==> src/rtl/uart_pkg.sv <==
// -----------------------------------------------------------------------------
// uart_pkg
// Shared UART definitions used by the transmit path, and meant to be reused by
// the receive path:
//   - FSM state encoding for the serializer (IDLE/START/DATA/STOP)
//   - 8N1 frame constants (start bit level, stop bit level, data bit count)
//   - symbol_edge_time(): clock cycles per serial bit, truncated
// -----------------------------------------------------------------------------
package uart_pkg;

    // State encoding, kept as plain constants so other blocks can decode a
    // captured state value without depending on the enum type.
    localparam logic [1:0] STATE_IDLE  = 2'd0;
    localparam logic [1:0] STATE_START = 2'd1;
    localparam logic [1:0] STATE_DATA  = 2'd2;
    localparam logic [1:0] STATE_STOP  = 2'd3;

    typedef enum logic [1:0] {
        IDLE  = STATE_IDLE,
        START = STATE_START,
        DATA  = STATE_DATA,
        STOP  = STATE_STOP
    } uart_state_t;

    // 8N1 framing
    localparam logic START_BIT = 1'b0;
    localparam logic STOP_BIT  = 1'b1;
    localparam int   DATA_BITS = 8;

    // Cycles per bit. Integer truncation, so the real baud rate is slightly
    // higher than requested when the ratio is not exact.
    function automatic int symbol_edge_time(input int clock_freq, input int baud_rate);
        return clock_freq / baud_rate;
    endfunction

endpackage

==> src/rtl/uart_tx_fifo.sv <==
// -----------------------------------------------------------------------------
// uart_tx_fifo
// Synchronous circular FIFO with first-word fall-through read data.
// DEPTH must be a power of two (pointers wrap naturally), WIDTH is the entry
// width.
// Ports:
//   clk, rst_n      clock, asynchronous active-low reset
//   push, wdata     write request and data; ignored while full
//   pop             read request; ignored while empty
//   rdata           head entry (valid whenever empty is low)
//   full, empty     occupancy flags derived from count
//   count           number of stored entries, 0..DEPTH
// -----------------------------------------------------------------------------
module uart_tx_fifo #(
    parameter int DEPTH = 4,
    parameter int WIDTH = 8
) (
    input  logic                   clk,
    input  logic                   rst_n,
    input  logic                   push,
    input  logic [WIDTH-1:0]       wdata,
    input  logic                   pop,
    output logic [WIDTH-1:0]       rdata,
    output logic                   full,
    output logic                   empty,
    output logic [$clog2(DEPTH):0] count
);

    localparam int PTR_W = $clog2(DEPTH);
    localparam int CNT_W = $clog2(DEPTH) + 1;

    logic [WIDTH-1:0] mem [DEPTH];
    logic [PTR_W-1:0] wr_ptr;
    logic [PTR_W-1:0] rd_ptr;
    logic             do_push;
    logic             do_pop;

    // A full FIFO refuses the push even if the same edge pops; this keeps
    // ready a pure function of the registered count.
    assign full    = (count == CNT_W'(DEPTH));
    assign empty   = (count == '0);
    assign do_push = push && !full;
    assign do_pop  = pop && !empty;
    assign rdata   = mem[rd_ptr];

    always_ff @(posedge clk) begin
        if (do_push) begin
            mem[wr_ptr] <= wdata;
        end
    end

    always_ff @(posedge clk or negedge rst_n) begin
        if (!rst_n) begin
            wr_ptr <= '0;
            rd_ptr <= '0;
            count  <= '0;
        end else begin
            if (do_push) begin
                wr_ptr <= wr_ptr + 1'b1;
            end
            if (do_pop) begin
                rd_ptr <= rd_ptr + 1'b1;
            end
            case ({do_push, do_pop})
                2'b10:   count <= count + 1'b1;
                2'b01:   count <= count - 1'b1;
                default: count <= count;
            endcase
        end
    end

endmodule

==> src/rtl/uart_fifo_transmitter.sv <==
// -----------------------------------------------------------------------------
// uart_fifo_transmitter
// Buffered 8N1 UART transmitter, LSB first. Bytes enter a FIFO through a
// valid/ready handshake and are serialized back-to-back onto sout.
// Ports:
//   clk, rst_n      clock, asynchronous active-low reset (aborts any frame)
//   data_in         byte to send, sampled only when accepted
//   data_in_valid   data_in is valid
//   data_in_ready   FIFO not full
//   sout            registered serial line, idle high
//   busy            serializer active or FIFO non-empty
//   count           FIFO occupancy (excludes the byte in the shifter)
// -----------------------------------------------------------------------------
module uart_fifo_transmitter
    import uart_pkg::*;
#(
    parameter int CLOCK_FREQ = 50_000_000,
    parameter int BAUD_RATE  = 115_200,
    parameter int FIFO_DEPTH = 4
) (
    input  logic                        clk,
    input  logic                        rst_n,
    input  logic [7:0]                  data_in,
    input  logic                        data_in_valid,
    output logic                        data_in_ready,
    output logic                        sout,
    output logic                        busy,
    output logic [$clog2(FIFO_DEPTH):0] count
);

    localparam int SET    = symbol_edge_time(CLOCK_FREQ, BAUD_RATE);
    localparam int BAUD_W = $clog2(SET) + 1;
    localparam int BIT_W  = $clog2(DATA_BITS);

    uart_state_t       state,    state_n;
    logic [BAUD_W-1:0] baud_cnt, baud_n;
    logic [BIT_W-1:0]  bit_idx,  bit_n;
    logic [7:0]        shift,    shift_n;
    logic              sout_n;
    logic              baud_done;

    logic              fifo_pop;
    logic              fifo_full;
    logic              fifo_empty;
    logic [7:0]        fifo_rdata;

    uart_tx_fifo #(
        .DEPTH (FIFO_DEPTH),
        .WIDTH (8)
    ) u_fifo (
        .clk   (clk),
        .rst_n (rst_n),
        .push  (data_in_valid),
        .wdata (data_in),
        .pop   (fifo_pop),
        .rdata (fifo_rdata),
        .full  (fifo_full),
        .empty (fifo_empty),
        .count (count)
    );

    assign data_in_ready = !fifo_full;
    assign busy          = (state != IDLE) || !fifo_empty;
    assign baud_done     = (baud_cnt == BAUD_W'(SET - 1));

    always_ff @(posedge clk or negedge rst_n) begin
        if (!rst_n) begin
            state    <= IDLE;
            baud_cnt <= '0;
            bit_idx  <= '0;
            shift    <= '0;
            sout     <= STOP_BIT;
        end else begin
            state    <= state_n;
            baud_cnt <= baud_n;
            bit_idx  <= bit_n;
            shift    <= shift_n;
            sout     <= sout_n;
        end
    end

    // sout is driven one edge ahead: each state loads the level of the next
    // bit on its terminal baud count, so every bit is held exactly SET cycles.
    always_comb begin
        state_n  = state;
        baud_n   = baud_cnt;
        bit_n    = bit_idx;
        shift_n  = shift;
        sout_n   = sout;
        fifo_pop = 1'b0;

        case (state)
            IDLE: begin
                sout_n = STOP_BIT;
                if (!fifo_empty) begin
                    fifo_pop = 1'b1;
                    shift_n  = fifo_rdata;
                    sout_n   = START_BIT;
                    baud_n   = '0;
                    state_n  = START;
                end
            end

            START: begin
                if (baud_done) begin
                    baud_n  = '0;
                    sout_n  = shift[0];
                    bit_n   = '0;
                    state_n = DATA;
                end else begin
                    baud_n = baud_cnt + 1'b1;
                end
            end

            DATA: begin
                if (baud_done) begin
                    baud_n = '0;
                    if (bit_idx == BIT_W'(DATA_BITS - 1)) begin
                        sout_n  = STOP_BIT;
                        state_n = STOP;
                    end else begin
                        shift_n = shift >> 1;
                        sout_n  = shift[1];
                        bit_n   = bit_idx + 1'b1;
                    end
                end else begin
                    baud_n = baud_cnt + 1'b1;
                end
            end

            STOP: begin
                if (baud_done) begin
                    baud_n = '0;
                    // Chain straight into the next start bit so queued
                    // frames go out with no idle gap.
                    if (!fifo_empty) begin
                        fifo_pop = 1'b1;
                        shift_n  = fifo_rdata;
                        sout_n   = START_BIT;
                        state_n  = START;
                    end else begin
                        state_n = IDLE;
                    end
                end else begin
                    baud_n = baud_cnt + 1'b1;
                end
            end

            default: begin
                state_n = IDLE;
                sout_n  = STOP_BIT;
            end
        endcase
    end

endmodule

==> config.mk <==
export PLATFORM = ihp-sg13g2
export DESIGN_NAME = uart_fifo_transmitter
export DESIGN_NICKNAME = d
export VERILOG_FILES = /design/src/rtl/uart_pkg.sv /design/src/rtl/uart_tx_fifo.sv /design/src/rtl/uart_fifo_transmitter.sv
export SDC_FILE = /design/constraint.sdc
export NUM_CORES = 1
export LEC_CHECK = 0
export ABC_AREA = 1
export CAP_MARGIN = 5
export CORE_MARGIN = 20
export CORE_UTILIZATION = 50
export DETAILED_ROUTE_END_ITERATION = 16
export DONT_BUFFER_PORTS = 1
export PLACE_DENSITY = 0.8
export SLEW_MARGIN = 5
export SYNTH_ARGS = -nofsm -noshare
export SYNTH_HDL_FRONTEND = slang
export SYNTH_SLANG_ARGS = --single-unit
==> constraint.sdc <==
create_clock -name clk -period 2.8 [get_ports clk]
set_input_delay 0.28 -clock clk [delete_from_list [all_inputs] [get_ports clk]]
set_output_delay 0.28 -clock clk [all_outputs]
set_load 0.01 [all_outputs]
---- Word-level counts from Yosys, hierarchy flattened ----
Memories as Yosys holds them, arrays and structs flattened.
Cells that the tools add are included.
word-level totals
  word-level logic and storage cells ...... 78
  memory bits (writable) .................. 32
  output and inout port bits .............. 6
  register bits after elaboration ......... 31
  memories ................................ 1
cells by class
  mux-type cells .......................... 32
  equality and inequality tests ........... 15
  reductions and logical operators ........ 16
  $add $sub $neg .......................... 6
memories
  name        words  width  read ports  clocked after memory_dff  write ports  line                RTL
  u_fifo.mem  4      8      1           0                         1            uart_tx_fifo.sv:32  logic [WIDTH-1:0] mem [DEPTH];
operator list
  cell                     count
  $mux W8                  4
  $pmux W8 S3              1
  $mux W10                 2
  $pmux W10 S2             1
  $ne A2 B2 Y1 const B     7
  $pmux W3 S2              2
  $reduce_and A4 Y1        3
  $mux W1                  11
  $add A10 B1 Y10 const B  1
  $eq A10 B9 Y1 const B    1
  $mux W2                  5
  $mux W3                  3
  $pmux W2 S4              1
  $add A3 B1 Y3 const B    2
  $eq A2 B2 Y1 const B     3
  $eq A3 B3 Y1 const B     2
  $reduce_bool A2 Y1       3
  $reduce_and A5 Y1        1
  $add A2 B1 Y2 const B    2
  $eq A2 B1 Y1 const B     2
  $pmux W1 S4              1
  $logic_not A3 Y1         1
  $reduce_bool A3 Y1       1
  $reduce_or A3 Y1         1
  6 further kinds          8

---- Logic depth before layout (Yosys ltp) ----
Gate-level depths: netlist of the first run.
  word-level depth ........................ 7
  gate-level depth with buffers ........... 9

---- Hierarchy ----
From an unflattened synthesis of the first run, not the netlist that was laid out.
unflattened totals
  cell total of the unflattened synthesis .. 370
  area total of the unflattened synthesis .. 5782.2 um^2
modules (own cells, without submodules)
  module                 area an instance (um^2)  times used  cells an instance
  uart_tx_fifo           3340.0                   1           203
  uart_fifo_transmitter  2442.2                   1           167

---- Worst setup path after synthesis of the first run ----
OpenSTA, ideal clock, no wires.
  path kind ............................... register -> register
  start point ............................. register u_fifo.count[0]
  end point ............................... memory u_fifo.mem[1][7]
  arrival ................................. 0.890 ns
  slack ................................... 1.784 ns
  cell stages (with the launch flop) ...... 10
  period minus slack after synthesis ...... 1.016 ns
  setup time .............................. 0.127 ns
  cells stage by stage .................... dfrbpq_1 -> nor2_2 -> nand2_1 -> nand2_2 -> inv_2 -> nand3_1 -> buf_2 -> buf_4 -> nand2_1 -> o21ai_1
on the way
  word-level cells in the longest chain between the ends .. 5
ends and longest elaborated chain
  item                           line                         RTL
  start, declared                uart_tx_fifo.sv:26           output logic [$clog2(DEPTH):0] count
  start signal, assigned         uart_tx_fifo.sv:65           2'b10: count <= count + 1'b1;
  start signal, assigned         uart_tx_fifo.sv:66           2'b01: count <= count - 1'b1;
  start signal, assigned         uart_tx_fifo.sv:67           default: count <= count;
  $eq A3 B3 Y1                   uart_tx_fifo.sv:40           assign full = (count == CNT_W'(DEPTH));
  $logic_not A1 Y1               -
  named net data_in_ready        uart_fifo_transmitter.sv:25  output logic data_in_ready,
  $logic_and A1 B1 Y1            uart_tx_fifo.sv:42           assign do_push = push && !full;
  $mux W1                        uart_tx_fifo.sv:47           if (do_push) begin
  $mux W1 (implied by the code)  uart_tx_fifo.sv:48           mem[wr_ptr] <= wdata;
  end, declared                  uart_tx_fifo.sv:32
The timed path passes the listed nets, and every way through them passes these cells.

---- Worst setup path in the final report of the first run ----
  start point ............................. register u_fifo.count[0]
  end point ............................... memory u_fifo.mem[0][4]
The elaborated chain is that of the path after synthesis.

==> impl_metrics.toml, run 1 <==
[worst_setup_path]
critPathKind = "reg2reg"
cp.arrival_ns = 1.59
r2r-start = "u_fifo.count[0]"
worstSetupStartpointType = "flip-flop"
endpoint_kind = "flip-flop"
cp-startpoint = "u_fifo.count[0]"
cp_max_fo = 8
required_ns = 2.99

[drt]
vias_per_cell = 5.877
metal4WireLength_um = 231
wl_metal2_um = 4499
drt_iter0_markers = 104
vias = 2386
antenna_left = 0
drt-pass1-iter-count = 4
wl_per_cell_um = 20.48
drt-total-wl_um = 8313
wl_metal3_um = 3582
drc = 0

[logic_synthesis]
syn_avg_cell_area_um2 = 15.78
ys_ff_latch = 63
synth_compound_area_frac = 0.1622
yosysWarnings = 1
synthMuxAreaShare = 0.009715
ys_types = 29
synth_comb_area_leader = "simple AND/OR/NAND/NOR gates"
netlist_instances = 355
synth_xor_area_frac = 0.01554
ys.flop_type = "dfrbpq_1"
yosysSeqAreaShare = 0.5508
yosys.area_share.simple = 0.1836
netlist_area_mm2 = 0.005603

[timing]
period_share = 0.4997
max-slew-margin-rel = 0.9128
maxSlewViolCount = 0
drv_fanout = 1
min_period_ns = 1.399
tightestPinTransition_ns = 0.2188
fmax_mhz = 714.7
fin_setup_tns_ns = 0
rsz0062_at_grt = "false"
skew_ns = 0.003215
timing_hold_violations_final = 0
fin_hold_ws_ns = 0.04460
setup-violations-final = 0

[clock_tree]
cts.sink_count = 63
cts_buffers = 17
clockRootBuffer = "buf_4"
cts_resized = 0
postCtsSetupRepairBufs = 0
htreeDepth = 4
clkLatencyLatePin_ns = 0.33
clk_pin_slew_ns = 0.03
cts_tree = "done"
cts_hold_buf = 0
clk_path_buf_depth = 2

[final_layout]
utilization = 0.5744
design_area_mm2 = 0.006191
syn_to_final_growth_pct = 10.49
num-nets-final = 418
antennaDiodeCount = 0
drive_gt1_frac = 0.09113

[power]
peakVddDrop_mv = 5.300
p_per_area_mw_per_mm2 = 430.4
p_leak_nw = 317.9

[global_routing]
grt_pass1_wl_um = 14210
antenna_found_initial = 0
grt_pass1_vias = 2511
grt_max_degree = 32
grt_use_total = 0.05815
grt_overflow = 0

[floorplanning]
io_pins = 17
core_region_area_mm2 = 0.01078
tapCellCount = 0
start_util = 0.5199
fp.dieH_um = 145.9
row_count = 27
die_width_um = 145.9
die_area_mm2 = 0.02127

[place]
io_buffers = 0
gp_congestion = 0.4725
place_area_mm2 = 0.005793
place_hpwl_um = 6331

[status]
violations = "fanout limit"
status = "finished with violations"

[flow_run]
maxCapViolCount = 0

[worst_hold_path]
hp-class = "in2async"
-- metal layers --
layer   vias to the layer above  global-route usage  part of all wire
Metal5                        -                   0                 0
Metal4                        0                   0             0.028
Metal1                     1281                   -                 -
Metal3                       51             0.09427              0.43
Metal2                     1054              0.1443              0.54
-- cells in the final DEF (no fill, tap or decap), drive strengths merged --
cell type / n
nand2b: 4
o21ai: 57
nor4: 2
a21oi: 32
a22oi: 1
nor3: 10
a221oi: 1
nand3: 21
mux2: 3
inv: 51
dfrbpq: 63
tiehi: 32
nand4: 1
a21o: 6
nand2: 64
nor2: 16
buf: 32
xnor2: 5
xor2: 1
nor2b: 4
-- cells in the mapped netlist, types with 6 or more instances --
master	number	area share
o21ai_1	57	0.092
a21oi_1	32	0.052
buf_2	7	0.011
inv_1	44	0.043
nand2_2	7	0.014
a21o_1	6	0.014
nor3_1	9	0.015
dfrbpq_1	63	0.55
nor2_1	12	0.016
nand2_1	57	0.074
nand3_1	21	0.034
-- kinds of logic after synthesis --
logic type / count (synthesis)
flip-flops: 63
buffers and inverters: 63
other: 1
AO/OA/AOI/OAI: 97
AND/OR/NAND/NOR: 122
multiplexers: 3
XOR/XNOR: 6
-- flip-flops by register name, summed over array words and instances, names as in the netlist --
| register | cells |
|---|---|
| u_fifo.count | 3 |
| sout | 1 |
| shift | 8 |
| state | 2 |
| u_fifo.wr_ptr | 2 |
| u_fifo.mem | 32 |
| bit_idx | 3 |
| baud_cnt | 10 |
| u_fifo.rd_ptr | 2 |
-- critical path: stages, from the launching register on --
cell and delay (ns):
dfrbpq_1 0.27, nor2_2 0.10, nand2_1 0.09, nand2_2 0.12, inv_2 0.08, nand3_1 0.13, buf_1 0.17, buf_1 0.18
o21ai_1 0.13
-- path summary, 6_finish.rpt --
path	end	slack [ns]	cells after the start
setup / recovery	u_fifo.mem[0][4]	1.40	8
hold / removal	baud_cnt[6]	0.04	0
setup reg to reg	u_fifo.mem[0][4]	1.40	8
hold reg to reg	u_fifo.mem[2][4]	0.29	2
max in group asynchronous	bit_idx[0]	2.72	0
min in group clk	u_fifo.wr_ptr[0]	0.10	2
-- area by class of cell --
type,count,area [um2]
inverters,50,286.7
flip-flops and latches,63,3086
fillers,589,4587
repair buffers,15,108.9
tie cells,32,232.2
clock inverters,1,5.443
clock buffers,17,391.9
multi-input cells,228,2079
-- power by group --
group          internal [W]  total [W]  switching [W]
clock              0.000431   0.000674       0.000243
combinational      0.000140   0.000345       0.000205
sequential          0.00155    0.00165       0.000100
-- through the flow --
step / setup slack [ns] / cells / total power, W
detailed placement: 1.391 / 388 / 0.002005
global placement: 1.455 / 388 / 0.001981
finish: 1.401 / 406 / 0.002665
floorplan: 1.784 / 386 / 0.001921
CTS: 1.373 / 406 / 0.002678
global route: 1.231 / 406 / 0.002785
Note: power is estimated with default switching activity, not from simulation.
==> run 2, diff against run 1 <==
--- a/config.mk
+++ b/config.mk
@@ -5,7 +5,7 @@
 export SDC_FILE = /design/constraint.sdc
 export NUM_CORES = 1
 export LEC_CHECK = 0
-export ABC_AREA = 1
+export ABC_AREA = 0
 export CAP_MARGIN = 5
 export CORE_MARGIN = 20
 export CORE_UTILIZATION = 50
==> constraint.sdc (replaced) <==
create_clock -name clk -period 1.3 [get_ports clk]
set_input_delay 0.13 -clock clk [delete_from_list [all_inputs] [get_ports clk]]
set_output_delay 0.13 -clock clk [all_outputs]
set_load 0.01 [all_outputs]
==> run 2 against run 1 <==
The flow still finishes with violations (fanout limit). Area after synthesis shrank 0.45%. Worst setup slack lost 1.4 ns. Flip-flop and latch count unchanged. Clock power increased by 110%. Global-route usage shrank 0.074 points. Final cell count decreased by 16%. Hold slack improved by 0.027 ns. Cell area is 7.0% higher. Largest cell class unchanged.
==> impl_metrics.toml, run 2 <==
[drt]
wl_per_cell_um = 24.23
drt-total-wl_um = 8310
metal4WireLength_um = 75
drt-pass1-iter-count = 4
drc = 0
vias_per_cell = 6.015
wl_metal3_um = 3595
drt_iter0_markers = 80
antenna_left = 0
vias = 2063
wl_metal2_um = 4639

[logic_synthesis]
netlist_instances = 255
netlist_area_mm2 = 0.005577
ys_types = 35
yosysWarnings = 1
synth.most_common_cell = "dfrbpq_1"
ys_ff_latch = 63
ys_top_cells_by_area = "dfrbpq_1 (55%), mux2_1 (16%), mux4_1 (5.5%), o21ai_1 (2.3%), nor2_1 (2.1%)"
yosysSeqAreaShare = 0.5534
ys.flop_type = "dfrbpq_1"
synthTopCellsByCount = "dfrbpq_1 (63), mux2_1 (49), nor2_1 (16)"
yosys.area.top_type_share = 0.5534
syn_avg_cell_area_um2 = 21.87
yosysTopAreaCell = "dfrbpq_1"

[clock_tree]
clkLatencyLatePin_ns = 0.33
clk_pin_slew_ns = 0.03
cts.sink_count = 63
htreeDepth = 4
clk_path_buf_depth = 2
clockRootBuffer = "buf_4"
cts_buffers = 17
cts_tree = "done"

[timing]
timing_hold_violations_final = 0
min_period_ns = 1.261
tightestPinTransition_ns = 0.4667
setup-violations-final = 0
skew_ns = 0.002878
drv_fanout = 1
maxSlewViolCount = 0
max-slew-margin-rel = 0.8139
period_share = 0.9703
fmax_mhz = 792.8
fin_hold_ws_ns = 0.07152
fin_setup_tns_ns = 0

[final_layout]
final_common_cell = "dfrbpq_1"
antennaDiodeCount = 0
layout_common_cells = "dfrbpq_1 (63), mux2_1 (49), tiehi (32), buf_1 (28), buf_8 (17)"
top_regs = "u_fifo.mem x32, baud_cnt x10, shift x8"
largest_register = "u_fifo.mem"
largest_reg_flops = 32
num-nets-final = 355
drive_gt1_frac = 0.1079
syn_to_final_growth_pct = 18.77

[floorplanning]
io_pins = 17
row_count = 27
core_region_area_mm2 = 0.01073
die_area_mm2 = 0.02120
start_util = 0.5199
fp.dieH_um = 145.6
tapCellCount = 0
die_width_um = 145.6

[status]
status = "finished with violations"
violations = "fanout limit"

[power]
p_leak_nw = 305.2
p_per_area_mw_per_mm2 = 1062
peakVddDrop_mv = 8.160

[worst_setup_path]
required_ns = 1.52
worstSetupStartpointType = "flip-flop"
cp_top_family = "simple AND/OR/NAND/NOR gates"
cp_slowest_stage_delay_ns = 0.22
r2r-start = "baud_cnt[4]"
crit_path_top_delay_cell = "dfrbpq_1"
path_cells = "nand2_2 > nor4_2 > buf_2 > buf_1 > nand3_1 > a22oi_1 > mux2_1"
cp_num_buf_inv = 2
reg2reg_to = "sout"
critPathKind = "reg2reg"
endpoint_kind = "flip-flop"
rr_worst_depth = 7
cp_max_fo = 6
cp.arrival_ns = 1.48
rrSetupSlack_ns = 0.04

[place]
place_hpwl_um = 5822
gp_congestion = 0.4734
io_buffers = 0

[worst_hold_path]
hp-class = "in2reg"
min_to = "u_fifo.count[1]"
hp-start = "data_in_valid"
worstHoldPathCells = 3

[global_routing]
grt_use_total = 0.05741
grt_pass1_wl_um = 13510
grt_pass1_vias = 2177
antenna_found_initial = 0
grt_max_degree = 32
grt_overflow = 0

[flow_run]
maxCapViolCount = 0
run 2: cell count changes after synthesis, moves of 8 or more:
cell | previous run | this run
nand3_1 | 21 | 7
mux2_1 | 3 | 49
mux4_1 | 0 | 8
inv_1 | 44 | 9
a21oi_1 | 32 | 9
o21ai_1 | 57 | 14
nand2_1 | 57 | 13
run 2: worst max-delay path by stage:
stage | from | to | slack (ns) | cells past startpoint
final | baud_cnt[4] | sout | 0.04 | 7
after global routing | baud_cnt[4] | shift[7] | -0.01 | 7
after CTS | baud_cnt[4] | sout | 0.003 | 6
after detailed placement | baud_cnt[4] | baud_cnt[5] | -0.05 | 6
after global placement | baud_cnt[4] | baud_cnt[5] | -0.01 | 6
after floorplan | baud_cnt[4] | shift[0] | 0.02 | 6
run 2: layer usage:
| layer | track usage | vias up | share of wire |
|---|---|---|---|
| Metal1 | - | 1115 | - |
| Metal2 | 0.1489 | 929 | 0.56 |
| Metal3 | 0.08816 | 19 | 0.43 |
| Metal4 | 0 | 0 | 0.0090 |
| Metal5 | 0 | - | 0 |
run 2: timing repair:
item / CTS / global route
endpoints found under the setup margin: 4 / 26
hold buffers: 10 / 0
endpoints found under the hold margin: 64 / 0
resized for setup: 0 / 3
pin swaps: 1 / 3
setup buffers: 1 / 8
run 2: layout make-up:
class                           instances  area [um2]
Clock inverter                          1       5.443
Timing Repair Buffer                   48       493.5
Fill cell                             510        4104
Clock buffer                           17       391.9
Inverter                               10       56.25
Sequential cell                        63        3086
Tie cell                               32       232.2
Multi-Input combinational cell        172        2359
run 2: per-stage QoR:
step           std cells  worst slack (ns)  total power (W)  area [um2]    util
2_1_floorplan        286           0.01949         0.005175        5802       -
3_3_place_gp         300          -0.01002         0.005482        5913  0.5512
3_5_place_dp         300          -0.05451         0.005550        5913  0.5512
4_1_cts              329          0.003318         0.007042        6483  0.6043
5_1_grt              343          -0.01387         0.007368        6624  0.6175
6_report             343           0.03867         0.007037        6624  0.6175
run 2: power by group:
group	total (W)	internal [W]	switching, W
clock	0.00144	0.000928	0.000515
combinational	0.00161	0.00100	0.000608
sequential	0.00399	0.00367	0.000312
run 2: cells by family after synthesis:
kind of cell,Yosys count,share of synthesized area
and+or+nand+nor,70,0.1135
DFF,63,0.5534
muxes,59,0.2212
AOI/OAI and AO/OA,31,0.05593
buffers and inverters,19,0.02342
xor gates and xnor gates,12,0.03123
other,1,0.001301
run 2: worst register-to-register path: stages (launching register included):
cell      delay (ns)
dfrbpq_1        0.22
nand2_2         0.09
nor4_2          0.22
buf_2           0.17
buf_1           0.09
nand3_1         0.06
a22oi_1         0.12
mux2_1          0.18
